`config.mk`:
```
export PLATFORM = ihp-sg13g2
export DESIGN_NAME = wb_cmd_master
export DESIGN_NICKNAME = d
export VERILOG_FILES = /design/src/rtl/wb_cmd_master.sv
export SDC_FILE = /design/constraint.sdc
export NUM_CORES = 1
export LEC_CHECK = 0
export BUFFER_PORTS_ARGS = -buffer_cell sg13g2_buf_1
export CAP_MARGIN = 20
export CORE_MARGIN = 18
export CORE_UTILIZATION = 45
export DETAILED_ROUTE_END_ITERATION = 10
export HOLD_SLACK_MARGIN = 0.1
export PLACE_DENSITY = 0.8
export SKIP_CTS_REPAIR_TIMING = 1
export SKIP_LAST_GASP = 1
export SLEW_MARGIN = 25
export SYNTH_ARGS = -nofsm -noshare
export SYNTH_HDL_FRONTEND = slang
export SYNTH_SLANG_ARGS = --single-unit
```
`constraint.sdc`:
```
create_clock -name clk_i -period 2 [get_ports clk_i]
set_input_delay 0.4 -clock clk_i [delete_from_list [all_inputs] [get_ports clk_i]]
set_output_delay 0.4 -clock clk_i [all_outputs]
set_load 0.01 [all_outputs]
```
`src/rtl/wb_cmd_master.sv`:
```
// Single-outstanding command-port to pipelined Wishbone master.
// Optional per-transaction timeout is enabled by defining WB_CMD_MASTER_TIMEOUT_EN.
module wb_cmd_master #(
  parameter int ADDR_WIDTH = 32,
  parameter int TIMEOUT    = 255
) (
  input  logic                  clk_i,
  input  logic                  rst_n_i,
  input  logic                  cmd_valid_i,
  output logic                  cmd_ready_o,
  input  logic                  cmd_we_i,
  input  logic [ADDR_WIDTH-1:0] cmd_adr_i,
  input  logic [31:0]           cmd_dat_i,
  input  logic [3:0]            cmd_sel_i,
  output logic                  rsp_valid_o,
  input  logic                  rsp_ready_i,
  output logic [31:0]           rsp_dat_o,
  output logic                  rsp_err_o,
  output logic                  rsp_tmo_o,
  output logic                  wb_cyc_o,
  output logic                  wb_stb_o,
  output logic                  wb_we_o,
  output logic [ADDR_WIDTH-1:0] wb_adr_o,
  output logic [3:0]            wb_sel_o,
  output logic [31:0]           wb_dat_o,
  input  logic [31:0]           wb_dat_i,
  input  logic                  wb_ack_i,
  input  logic                  wb_err_i,
  input  logic                  wb_rty_i,
  input  logic                  wb_stall_i
);

  typedef enum logic [1:0] {IDLE, REQ, WAIT, RESP} state_t;

  state_t state;
  logic   term;
  logic   done;
  logic   expire;

  assign term = wb_ack_i | wb_err_i | wb_rty_i;
  // A termination in REQ only counts once the strobe is accepted (no stall).
  assign done = ((state == REQ) && !wb_stall_i && term) || ((state == WAIT) && term);

  // Supported TIMEOUT range is 2..65535 (16-bit counter).
  if (TIMEOUT < 2 || TIMEOUT > 65535) begin : g_timeout_out_of_range
  end

`ifdef WB_CMD_MASTER_TIMEOUT_EN
  logic [15:0] tmo_cnt;

  assign expire = (tmo_cnt + 16'd1) == 16'(TIMEOUT);

  always_ff @(posedge clk_i) begin
    if (!rst_n_i) begin
      tmo_cnt   <= '0;
      rsp_tmo_o <= 1'b0;
    end else begin
      if (state == IDLE)
        tmo_cnt <= '0;
      else if (state == REQ || state == WAIT)
        tmo_cnt <= tmo_cnt + 16'd1;
      if (done)
        rsp_tmo_o <= 1'b0;
      else if ((state == REQ || state == WAIT) && expire)
        rsp_tmo_o <= 1'b1;
    end
  end
`else
  assign expire    = 1'b0;
  assign rsp_tmo_o = 1'b0;
`endif

  always_ff @(posedge clk_i) begin
    if (!rst_n_i) begin
      state       <= IDLE;
      cmd_ready_o <= 1'b1;
      wb_cyc_o    <= 1'b0;
      wb_stb_o    <= 1'b0;
      wb_we_o     <= 1'b0;
      wb_adr_o    <= '0;
      wb_sel_o    <= '0;
      wb_dat_o    <= '0;
      rsp_valid_o <= 1'b0;
      rsp_dat_o   <= '0;
      rsp_err_o   <= 1'b0;
    end else begin
      case (state)
        IDLE: begin
          if (cmd_valid_i && cmd_ready_o) begin
            state       <= REQ;
            cmd_ready_o <= 1'b0;
            wb_cyc_o    <= 1'b1;
            wb_stb_o    <= 1'b1;
            wb_we_o     <= cmd_we_i;
            wb_adr_o    <= cmd_adr_i;
            wb_sel_o    <= cmd_sel_i;
            wb_dat_o    <= cmd_dat_i;
          end
        end
        REQ, WAIT: begin
          if (done) begin
            state       <= RESP;
            wb_cyc_o    <= 1'b0;
            wb_stb_o    <= 1'b0;
            rsp_valid_o <= 1'b1;
            rsp_dat_o   <= wb_we_o ? 32'd0 : wb_dat_i;
            rsp_err_o   <= wb_err_i | wb_rty_i;
          end else if (expire) begin
            state       <= RESP;
            wb_cyc_o    <= 1'b0;
            wb_stb_o    <= 1'b0;
            rsp_valid_o <= 1'b1;
            rsp_dat_o   <= 32'd0;
            rsp_err_o   <= 1'b1;
          end else if (state == REQ && !wb_stall_i) begin
            state    <= WAIT;
            wb_stb_o <= 1'b0;
          end
        end
        RESP: begin
          if (rsp_ready_i) begin
            state       <= IDLE;
            rsp_valid_o <= 1'b0;
            cmd_ready_o <= 1'b1;
          end
        end
        default: state <= IDLE;
      endcase
    end
  end

endmodule

```
==> summary.md, run 1 <==
| Metric | Value |
|---|---|
| Outcome | finished with violations |
| Failing checks | max-fanout violations |
| Post-route antenna net violation count | 0 |
| Global-route wire length before repair | 30660 um |
| Max VDD drop | around 0.0087 V |
| Placed cell areas | approximately 11000 sq um |
| Synth top area share | 0.5688 |
| Post-synth top flop | dfrbpq_1 |
| Worst Path Required | 2.16 ns |
| Residual DRC | 0 |
| Depth of the CTS H-tree | 4 |
| Reg clk slew, reported paths | 0.03 ns |
| Area delta synth->final | 30.43% |
| CTS root buf | buf_8 |
| Die W | 179.8 um |
| Power Dens Cells | 465.4 nW/um^2 |
| Crit end category | flop |
| FMAX | 704.6 MHz |
| List of most frequent post-synthesis cells | 108 x dfrbpq_1, 104 x nand2_1, 73 x a21oi_1 |
| Finish-stage setup viols | 0 |
| Drt wl/cell | 22.70 um |
| Post-synthesis average cell area | 17.62 sq um |
| Height of the die | 179.8 um |
| Initial antenna violation count | 0 |
| Ant diodes | 0 |
| Critical-path maximum fanout | 8 |
| Max-slew headroom | 0.8954 |
| Reg area | 5291 sq um |
| Max-fanout violation count | 1 |
| Share of layout cells above drive strength 1 | 0.02020 |
| Input/output buffers | 214 |
| Hold Violations, Final | 0 |
| Setup TNS | 0 ns |
| Largest net degree at the start of global routing | 17 |
| Final Max Tran Viols | 0 |
| Multi-input logic area | 3190 sq um |
| Tmin final | approximately 1.4 ns |
| Final WL | 20220 um |
| Inserted Clock Buffers | 17 |
| HP Class | input port to flop |
| Clk Latency, worst-skew pair | about 0.29 ns |
| CTS Sinks | 108 |
| Synthesized cell area | 9302 sq um |
| Synth area leader | dfrbpq_1 |
| Reg2reg setup slack | just under 0.6 ns |
| First-pass iteration count of the detailed router | 4 |
| Placer Congestion | 0.5886 |
| Filler cells | 1091 |
| Starting DRT DRC Count | 147 |
| Grt ovf | 0 |
| Worst-margin pin slew | 0.2622 ns |
| Gr usage total | 0.08388 |
| Final Skew | 0.003142 ns |
| Fin nets | approximately 1000 |
| Num tapcells | 0 |
| Worst EP arrival | 1.58 ns |
| P_leak | around 550 nW |
| WS Path Type | flop to flop |
| Vias in the first global route | 4707 |
| Unrepaired setup endpoints after global routing | no |
| Post-detail-place hpwl | approximately 17000 um |
| Post-synthesis register bit count | ~110 |
| Ports | 216 |
| Seq/Total Area, Yosys | 0.5688 |
| Gate Count Post-Synth | about 530 |
| Startpoint Class | flop |
| Fin crit share | 0.7096 |
| Top cells by area, synth | dfrbpq_1 57%, nand2_1 8.1%, a21oi_1 7.1% |
| CTS tree | built |
| Core footprint | approximately 20000 sq um |
| Die ar. | about 32000 sq um |
| Max-cap violations | 0 |
| Cell area after layout | 12130 sq um |
| Top-count cell post-synth | dfrbpq_1 |
| Site Rows | 37 |
| Routed vias | 4384 |
| Warnings from Yosys | 1 |
| Vias per cell | 4.920 |
| CTS Buffer Depth | 2 |
| Post-synth cell types | 23 |
| Initial Util | 0.4634 |
layer usage:
metal | GRT usage | vias to the layer above | wire length (um)
Metal1 | - | 2454 | -
Metal2 | 0.1961 | 1904 | 10260
Metal3 | 0.1445 | 26 | 9766
Metal4 | 0 | 0 | 201
Metal5 | 0 | - | 0
sequential cells by signal, indices dropped and copies added (netlist names):
name and cells:
cmd_ready_o 1, rsp_dat_o 32, rsp_err_o 1, rsp_valid_o 1
state 2, wb_adr_o 32, wb_cyc_o 1, wb_dat_o 32
wb_sel_o 4, wb_stb_o 1, wb_we_o 1
metrics by stage:
stage               setup WS [ns]  total power, mW  hold slack, ns    util  std cells
floorplan                  0.8872            3.742          0.2973       -        635
global placement           0.5381            3.864          0.2807  0.5660        870
detailed placement         0.4573            3.879          0.2850  0.5660        870
CTS                        0.5786            5.694          0.2566  0.6044        891
global route               0.4359            5.858          0.2549  0.6044        891
finish                     0.5808            5.647          0.2739  0.6044        891
final timing paths:
kind / from / to / cells past startpoint
hold reg to reg: rsp_dat_o[9]$_SDFFE_PN0P_ / rsp_dat_o[9]$_SDFFE_PN0P_ / 2
hold / removal: cmd_adr_i[1] / wb_adr_o[1]$_SDFFE_PN0P_ / 3
setup reg to reg: state[1]$_SDFFE_PN0P_ / rsp_dat_o[0]$_SDFFE_PN0P_ / 6
setup / recovery: state[1]$_SDFFE_PN0P_ / rsp_dat_o[0]$_SDFFE_PN0P_ / 6
cells in the final DEF, fill, tap and decap left out:
cell type    n
a21o_1       1
a21oi_1     73
a221oi_1     1
and2_1       2
buf_1      285
buf_16      16
buf_8        1
dfrbpq_1   108
inv_1        8
mux2_1       1
nand2_1    104
nand2b_1    71
nand2b_2     1
nand4_1     32
nor2_1       5
nor2b_1     32
nor3_1       1
o21ai_1     39
or3_1        1
tiehi      108
tielo        1
area by class of cell:
type / instances / share of cell area
repair buffers: 285 / 0.1705
multi-input cells: 364 / 0.2629
clock buffers: 17 / 0.06176
clock inverters: 4 / 0.001795
inverters: 4 / 0.001795
tie cells: 109 / 0.06520
flip-flops and latches: 108 / 0.4361
kinds of logic (layout without fill, tap and decap cells):
kind of cell | Yosys count | in the layout | synth area share
AOI/OAI and AO/OA | 114 | 114 | 0.1122
and+or+nand+nor | 249 | 249 | 0.2288
DFF | 108 | 108 | 0.5688
buffers and inverters | 54 | 310 | 0.08680
other | 2 | 109 | 0.001560
muxes | 1 | 1 | 0.001950
power breakdown:
| group | internal, mW | total [mW] | switching (mW) |
|---|---|---|---|
| Combinational | 0.272 | 0.630 | 0.358 |
| Clock | 1.20 | 1.79 | 0.592 |
| Sequential | 3.16 | 3.22 | 0.0617 |
| Total | 4.63 | 5.65 | 1.01 |
critical path: stages (launching register included):
cell and delay (ns):
dfrbpq_1 0.23, nand2b_2 0.14, o21ai_1 0.24, and2_1 0.23, buf_1 0.17, buf_1 0.20
o21ai_1 0.10
Note: power is estimated with default switching activity, not from simulation.
==> run 2, diff against run 1 <==
PLACE_DENSITY = 0.83   (was 0.8)
clock period = 1.16 ns   (was 2 ns; I/O delays follow)
==> summary.md, run 2 (synthesis gave the netlist of run 1 again) <==
| Metric | Value |
|---|---|
| Outcome | finished with violations |
| Failing checks | max-fanout violations |
| Power Dens Cells | 771.7 nW/um^2 (+66%) |
| Initial antenna violation count | 0 (unchanged) |
| Num tapcells | 0 (unchanged) |
| Crit end category | flop |
| Most common cell after layout, fill and taps aside | buf_1 |
| Tmin final | 1.123 ns (-0.2960 ns) |
| Crit path from | state[0]$_SDFFE_PN0P_ |
| Critical Path Sink | wb_adr_o[18]$_SDFFE_PN0P_ |
| CTS tree | built |
| Critical-path maximum fanout | 8 (unchanged) |
| WL Metal3 | 9937 um (+1.8%) |
| Max VDD drop | 0.01564 V (+79%) |
| Residual DRC | 0 (unchanged) |
| Reg clk slew, reported paths | 0.03 ns (about the same) |
| Die ar. | 32320 sq um (unchanged) |
| Initial Util | 0.4634 (unchanged) |
| Worst EP arrival | 1.29 ns (-0.29 ns) |
| Depth of the CTS H-tree | 4 (unchanged) |
| Routed vias | 4733 (+8.0%) |
| CTS Sinks | 108 (unchanged) |
| Fin crit share | 0.9683 (+0.2587) |
| Max-slew headroom | 0.9335 (+0.03809) |
| Height of the die | 179.8 um (unchanged) |
| Input/output buffers | 214 (unchanged) |
| Worst Path Required | 1.32 ns (-0.84 ns) |
| Utilization after layout | 0.6465 (+0.04203) |
| Filler cells | 984 (-9.8%) |
| Reg2reg setup slack | 0.04 ns (-0.54 ns) |
| Top routing layer in use | Metal5 |
| Largest net degree at the start of global routing | 17 (unchanged) |
| Top cell by count, worst path | buf_8 |
| Clk Latency, worst-skew pair | 0.29 ns (about the same) |
| FMAX | 890.3 MHz (+26%) |
| Placer Congestion | 0.5920 (+0.58%) |
| R2R Path End | wb_adr_o[18]$_SDFFE_PN0P_ |
| Buffers plus inverters on the worst setup path | 4 (+2) |
| Share of layout cells above drive strength 1 | 0.05977 (+0.03956) |
| Startpoint Class | flop |
| Max-fanout violation count | 1 (unchanged) |
| Site Rows | 37 (unchanged) |
| Vias per cell | 5.051 (+2.7%) |
| Unrepaired setup endpoints after global routing | yes |
| Starting DRT DRC Count | 208 (+41%) |
| Finish-stage setup viols | 0 (unchanged) |
| Critical Path Max Stage Delay | 0.22 ns (-0.02 ns) |
| Cell area after layout | 12980 sq um (+7.0%) |
| Max-cap violations | 0 (unchanged) |
| CTS root buf | buf_8 |
| Commonest non-fill, non-tap cells in the layout | 264 x buf_1, 108 x dfrbpq_1, 108 x tiehi |
| P_leak | 528.0 nW (-4.5%) |
| CTS Buffer Depth | 2 (unchanged) |
| Post-route antenna net violation count | 0 (unchanged) |
| HP Class | input port to flop |
| WL Metal4 | 337 um (+68%) |
| Vias in the first global route | 4594 (-2.4%) |
| Drt wl/cell | 23.76 um (+4.7%) |
| Global-route wire length before repair | 30540 um (-0.38%) |
| Crit path max-delay family | buffers and inverters |
| CP Depth | 8 (+2) |
| Inserted Clock Buffers | 17 (unchanged) |
| Final WL | 22260 um (+10%) |
| Worst Reg-to-Reg Cells | 8 (+2) |
| Regs by FF count | rsp_dat_o x32, wb_adr_o x32, wb_dat_o x32 |
| DRT Metal2 WL | 11970 um (+17%) |
| Die W | 179.8 um (unchanged) |
| FF-to-FF Start | state[0]$_SDFFE_PN0P_ |
| Gr usage total | 0.08354 (-0.0003390) |
| Placed cell areas | 11690 sq um (+2.9%) |
| First-pass iteration count of the detailed router | 4 (unchanged) |
| CP Cell Sequence | nor2_1, nor2b_2, buf_8, buf_8, buf_4, buf_2, nand2_1, a21oi_1 |
| Core footprint | 20070 sq um (unchanged) |
| Slowest CP cell | dfrbpq_1 |
| Fin nets | 1044 (+4.6%) |
| WS Path Type | flop to flop |
| Ant diodes | 0 (unchanged) |
| Post-detail-place hpwl | 17280 um (+2.2%) |
| Area delta synth->final | 39.50% |
| Final Max Tran Viols | 0 (unchanged) |
| Final Skew | 0.006116 ns (+0.002974 ns) |
| Grt ovf | 0 (unchanged) |
| Worst-margin pin slew | 0.1667 ns (-0.09550 ns) |
| Ports | 216 (unchanged) |
| Hold WS | 0.1071 ns (-0.1668 ns) |
| Hold Violations, Final | 0 (unchanged) |
## run 2: changes by cell type in the layout (fill, tap and decap cells not counted)
cell           before  now
buf_4               0    5
dlygate4sd3_1       0   31
buf_2               0   22
and2_1              2    1
buf_1             285  264
nor2b_1            32   31
nor2b_2             0    1
and2_2              0    1
buf_8               1   10
## run 2: final cells by class
class | count | area (sq um) | area share
clock buffer | 17 | 749.3 | 0.05775
clock inverter | 4 | 21.77 | 0.001678
inverter | 4 | 21.77 | 0.001678
multi-input combinational | 364 | 3195 | 0.2462
sequential | 108 | 5291 | 0.4077
tie | 109 | 791.1 | 0.06096
timing repair buffer | 331 | 2907 | 0.2240
## run 2: through the flow
| stage | setup TNS [ns] | worst slack, ns | instances | power, mW |
|---|---|---|---|---|
| floorplan | 0 | 0.1622 | 635 | 6.452 |
| global placement | 0 | 0.03228 | 882 | 6.769 |
| detailed placement | -0.1929 | -0.05176 | 885 | 6.805 |
| CTS | -0.1401 | -0.03626 | 906 | 9.968 |
| global route | -0.2453 | -0.05380 | 937 | 10.33 |
| finish | 0 | 0.03682 | 937 | 10.01 |
## run 2: worst min-delay path by stage
stage,slack [ns],from,endpoint,cells past startpoint
finish,0.11,cmd_adr_i[5],wb_adr_o[5]$_SDFFE_PN0P_,3
global route,0.10,cmd_adr_i[23],wb_adr_o[23]$_SDFFE_PN0P_,3
CTS,0.08,cmd_adr_i[28],wb_adr_o[28]$_SDFFE_PN0P_,3
detailed placement,0.28,rsp_dat_o[8]$_SDFFE_PN0P_,rsp_dat_o[8]$_SDFFE_PN0P_,2
global placement,0.28,rsp_dat_o[24]$_SDFFE_PN0P_,rsp_dat_o[24]$_SDFFE_PN0P_,2
floorplan,0.30,rsp_dat_o[0]$_SDFFE_PN0P_,rsp_dat_o[0]$_SDFFE_PN0P_,2
## run 2: power breakdown
| part | total [mW] | internal [mW] | switching (mW) |
|---|---|---|---|
| sequential | 5.56 | 5.45 | 0.108 |
| combinational | 1.30 | 0.635 | 0.664 |
| clock | 3.16 | 2.07 | 1.08 |
## run 2: worst min-delay path, delay by kind of cell
| family | cells | cell delay, ns |
|---|---|---|
| AO/OA/AOI/OAI | 1 | 0.05 |
| buffers and inverters | 1 | 0.05 |
| AND/OR/NAND/NOR | 1 | 0.03 |
## run 2: metal layers
| metal | GRT usage | vias up |
|---|---|---|
| Metal1 | - | 2538 |
| Metal2 | 0.2037 | 2111 |
| Metal3 | 0.1374 | 80 |
| Metal4 | 0 | 4 |
| Metal5 | 0 | - |
==> run 3, diff against run 2 <==
BUFFER_PORTS_ARGS = not set   (was -buffer_cell sg13g2_buf_1)
DONT_BUFFER_PORTS = 1   (was not set)
PLACE_DENSITY = 0.7   (was 0.83)
SKIP_LAST_GASP = not set   (was 1)
==> summary.md, run 3 (synthesis gave the netlist of run 1 again) <==
| Metric | Value |
|---|---|
| Fin nets | 872 (-16%) |
| CTS tree | built |
| FMAX | 883.4 MHz (-0.78%) |
| Max VDD drop | 0.008300 V (-47%) |
| DRT Metal2 WL | 12030 um (+0.47%) |
| Worst EP arrival | 1.31 ns (+0.02 ns) |
| CP Cell Sequence | dlygate4sd3_1, nand2_1, nor2b_1, buf_8, buf_2, buf_2, nand2b_1, a21oi_1 |
| Fin cells | 765 (-18%) |
| Final WL | 22000 um (-1.2%) |
| CTS Buffer Depth | 2 (unchanged) |
| CTS Sinks | 108 (unchanged) |
| CTS root buf | buf_8 |
| Critical Path Max Stage Delay | 0.37 ns (+0.15 ns) |
| Failing checks | max-fanout violations |
| Clk Latency, worst-skew pair | 0.30 ns (about the same) |
| Site Rows | 37 (unchanged) |
| Commonest non-fill, non-tap cells in the layout | 108 x dfrbpq_1, 108 x tiehi, 104 x nand2_1 |
| Residual DRC | 0 (unchanged) |
| Grt ovf | 0 (unchanged) |
| Placer Congestion | 0.5840 (-1.4%) |
| HP Class | input port to flop |
| Reg clk slew, reported paths | 0.03 ns (about the same) |
| Crit end category | flop |
| Num tapcells | 0 (unchanged) |
| Critical-path maximum fanout | 8 (unchanged) |
| Vias in the first global route | 3974 (-13%) |
| Worst hold path cell count | 3 (unchanged) |
| Worst-margin pin slew | 0.2098 ns (+0.04311 ns) |
| Input/output buffers | 0 (-100%) |
| Gr usage total | 0.08206 (-0.001479) |
| Height of the die | 179.8 um (unchanged) |
| First-pass iteration count of the detailed router | 4 (unchanged) |
| Core footprint | 20070 sq um (unchanged) |
| Depth of the CTS H-tree | 4 (unchanged) |
| Tmin final | 1.132 ns (+0.008867 ns) |
| Drt wl/cell | 28.76 um (+21%) |
| Startpoint Class | input port |
| Largest net degree at the start of global routing | 68 (+51) |
| Max-slew headroom | 0.9163 (-0.01719) |
| R2R Path End | wb_dat_o[14]$_SDFFE_PN0P_ |
| P_leak | 586.2 nW (+11%) |
| WL Metal3 | 9309 um (-6.3%) |
| Hold WS | 0.1169 ns (+0.009759 ns) |
| Ant diodes | 0 (unchanged) |
| Vias per cell | 5.652 (+12%) |
| Crit path max-delay family | buffers and inverters |
| Die W | 179.8 um (unchanged) |
| WS Path Type | input port to flop |
| Initial antenna violation count | 0 (unchanged) |
| Outcome | finished with violations |
| Finish-stage setup viols | 0 (unchanged) |
| Max-cap violations | 0 (unchanged) |
| Slowest CP cell | dlygate4sd3_1 |
| FF-to-FF Start | state[0]$_SDFFE_PN0P_ |
| Initial Util | 0.4634 (unchanged) |
| Ports | 216 (unchanged) |
| Routed vias | 4324 (-8.6%) |
| Beginning of the worst hold path | wb_stall_i |
| Filler cells | 973 (-1.1%) |
| Power Dens Cells | 807.2 nW/um^2 (+4.6%) |
| Top cell by count, worst path | buf_2 |
| WL Metal4 | 665 um (+97%) |
| Starting DRT DRC Count | 364 (+75%) |
| Inst Count DP | 653 (-26%) |
| Hold Violations, Final | 0 (unchanged) |
| Fin crit share | 0.9759 (+0.007644) |
| Worst Reg-to-Reg Cells | 7 (-1) |
| Max-fanout violation count | 2 (+1) |
| WHS Endpoint | state[1]$_SDFFE_PN0P_ |
| Worst Path Required | 1.33 ns (about the same) |
| Inserted Clock Buffers | 17 (unchanged) |
| Post-route antenna net violation count | 0 (unchanged) |
| Global-route wire length before repair | 29140 um (-4.6%) |
| Area delta synth->final | 31.36% |
| Regs by FF count | rsp_dat_o x32, wb_adr_o x32, wb_dat_o x32 |
| Reg2reg setup slack | 0.08 ns (+0.04 ns) |
| Final Skew | 0.007751 ns (+0.001635 ns) |
| Share of layout cells above drive strength 1 | 0.05359 (-0.006170) |
| Post-detail-place hpwl | 16040 um (-7.2%) |
| Die ar. | 32320 sq um (unchanged) |
| Buffers plus inverters on the worst setup path | 4 (unchanged) |
| Final Max Tran Viols | 0 (unchanged) |
==> run 3: changes by cell type in the layout (fill, tap and decap cells not counted), moves of 2 or more <==
cell,previous run,this run
buf_4,5,1
dlygate4sd3_1,31,90
buf_8,10,8
buf_1,264,46
buf_2,22,14
==> run 3: final cells by class <==
class / count / area (sq um) / area share
multi-input combinational: 364 / 3190 / 0.2610
sequential: 108 / 5291 / 0.4330
timing repair buffer: 159 / 2156 / 0.1764
inverter: 4 / 21.77 / 0.001782
tie: 109 / 791.1 / 0.06474
clock buffer: 17 / 749.3 / 0.06132
clock inverter: 4 / 21.77 / 0.001782
==> run 3: worst max path at each step <==
| stage | start | to | cells past startpoint | slack, ns |
|---|---|---|---|---|
| 2_1_floorplan | state[1]$_SDFFE_PN0P_ | rsp_dat_o[0]$_SDFFE_PN0P_ | 8 | 0.16 |
| 3_3_place_gp | state[1]$_SDFFE_PN0P_ | rsp_dat_o[17]$_SDFFE_PN0P_ | 6 | 0.07 |
| 3_5_place_dp | state[1]$_SDFFE_PN0P_ | rsp_dat_o[20]$_SDFFE_PN0P_ | 6 | 0.05 |
| 4_1_cts | state[1]$_SDFFE_PN0P_ | rsp_dat_o[20]$_SDFFE_PN0P_ | 6 | 0.04 |
| 5_1_grt | cmd_valid_i | wb_dat_o[10]$_SDFFE_PN0P_ | 8 | -0.03 |
| 6_report | cmd_valid_i | wb_dat_o[14]$_SDFFE_PN0P_ | 8 | 0.03 |
==> run 3: per-layer routing <==
| metal | part of all wire | vias up | track usage |
|---|---|---|---|
| Metal5 | 0 | - | 0 |
| Metal4 | 0.030 | 0 | 0.001678 |
| Metal3 | 0.42 | 121 | 0.1330 |
| Metal2 | 0.55 | 2001 | 0.2009 |
| Metal1 | - | 2202 | - |
==> run 3: metrics by stage <==
step | utilization | total power, mW | setup WS (ns) | setup TNS (ns) | area [sq um]
floorplan | - | 6.452 | 0.1622 | 0 | 10080
global placement | 0.4943 | 6.509 | 0.07099 | 0 | 9921
detailed placement | 0.4943 | 6.542 | 0.04932 | 0 | 9921
CTS | 0.5327 | 9.697 | 0.04349 | 0 | 10690
global route | 0.6088 | 10.20 | -0.03019 | -0.03312 | 12220
finish | 0.6088 | 9.863 | 0.02796 | 0 | 12220
==> run 3: worst register-to-register path, delay by kind of cell (launching register included) <==
family | cells | stage delay [ns]
AND/OR/NAND/NOR | 3 | 0.32
buffers and inverters | 3 | 0.36
flip-flops | 1 | 0.22
AO/OA/AOI/OAI | 1 | 0.06
==> run 3: power by group <==
part           internal [mW]  total [mW]  switching, mW
Sequential              5.45        5.68          0.227
Clock                   2.07        3.12           1.05
Combinational          0.569        1.06          0.493
Total                   8.10        9.86           1.77
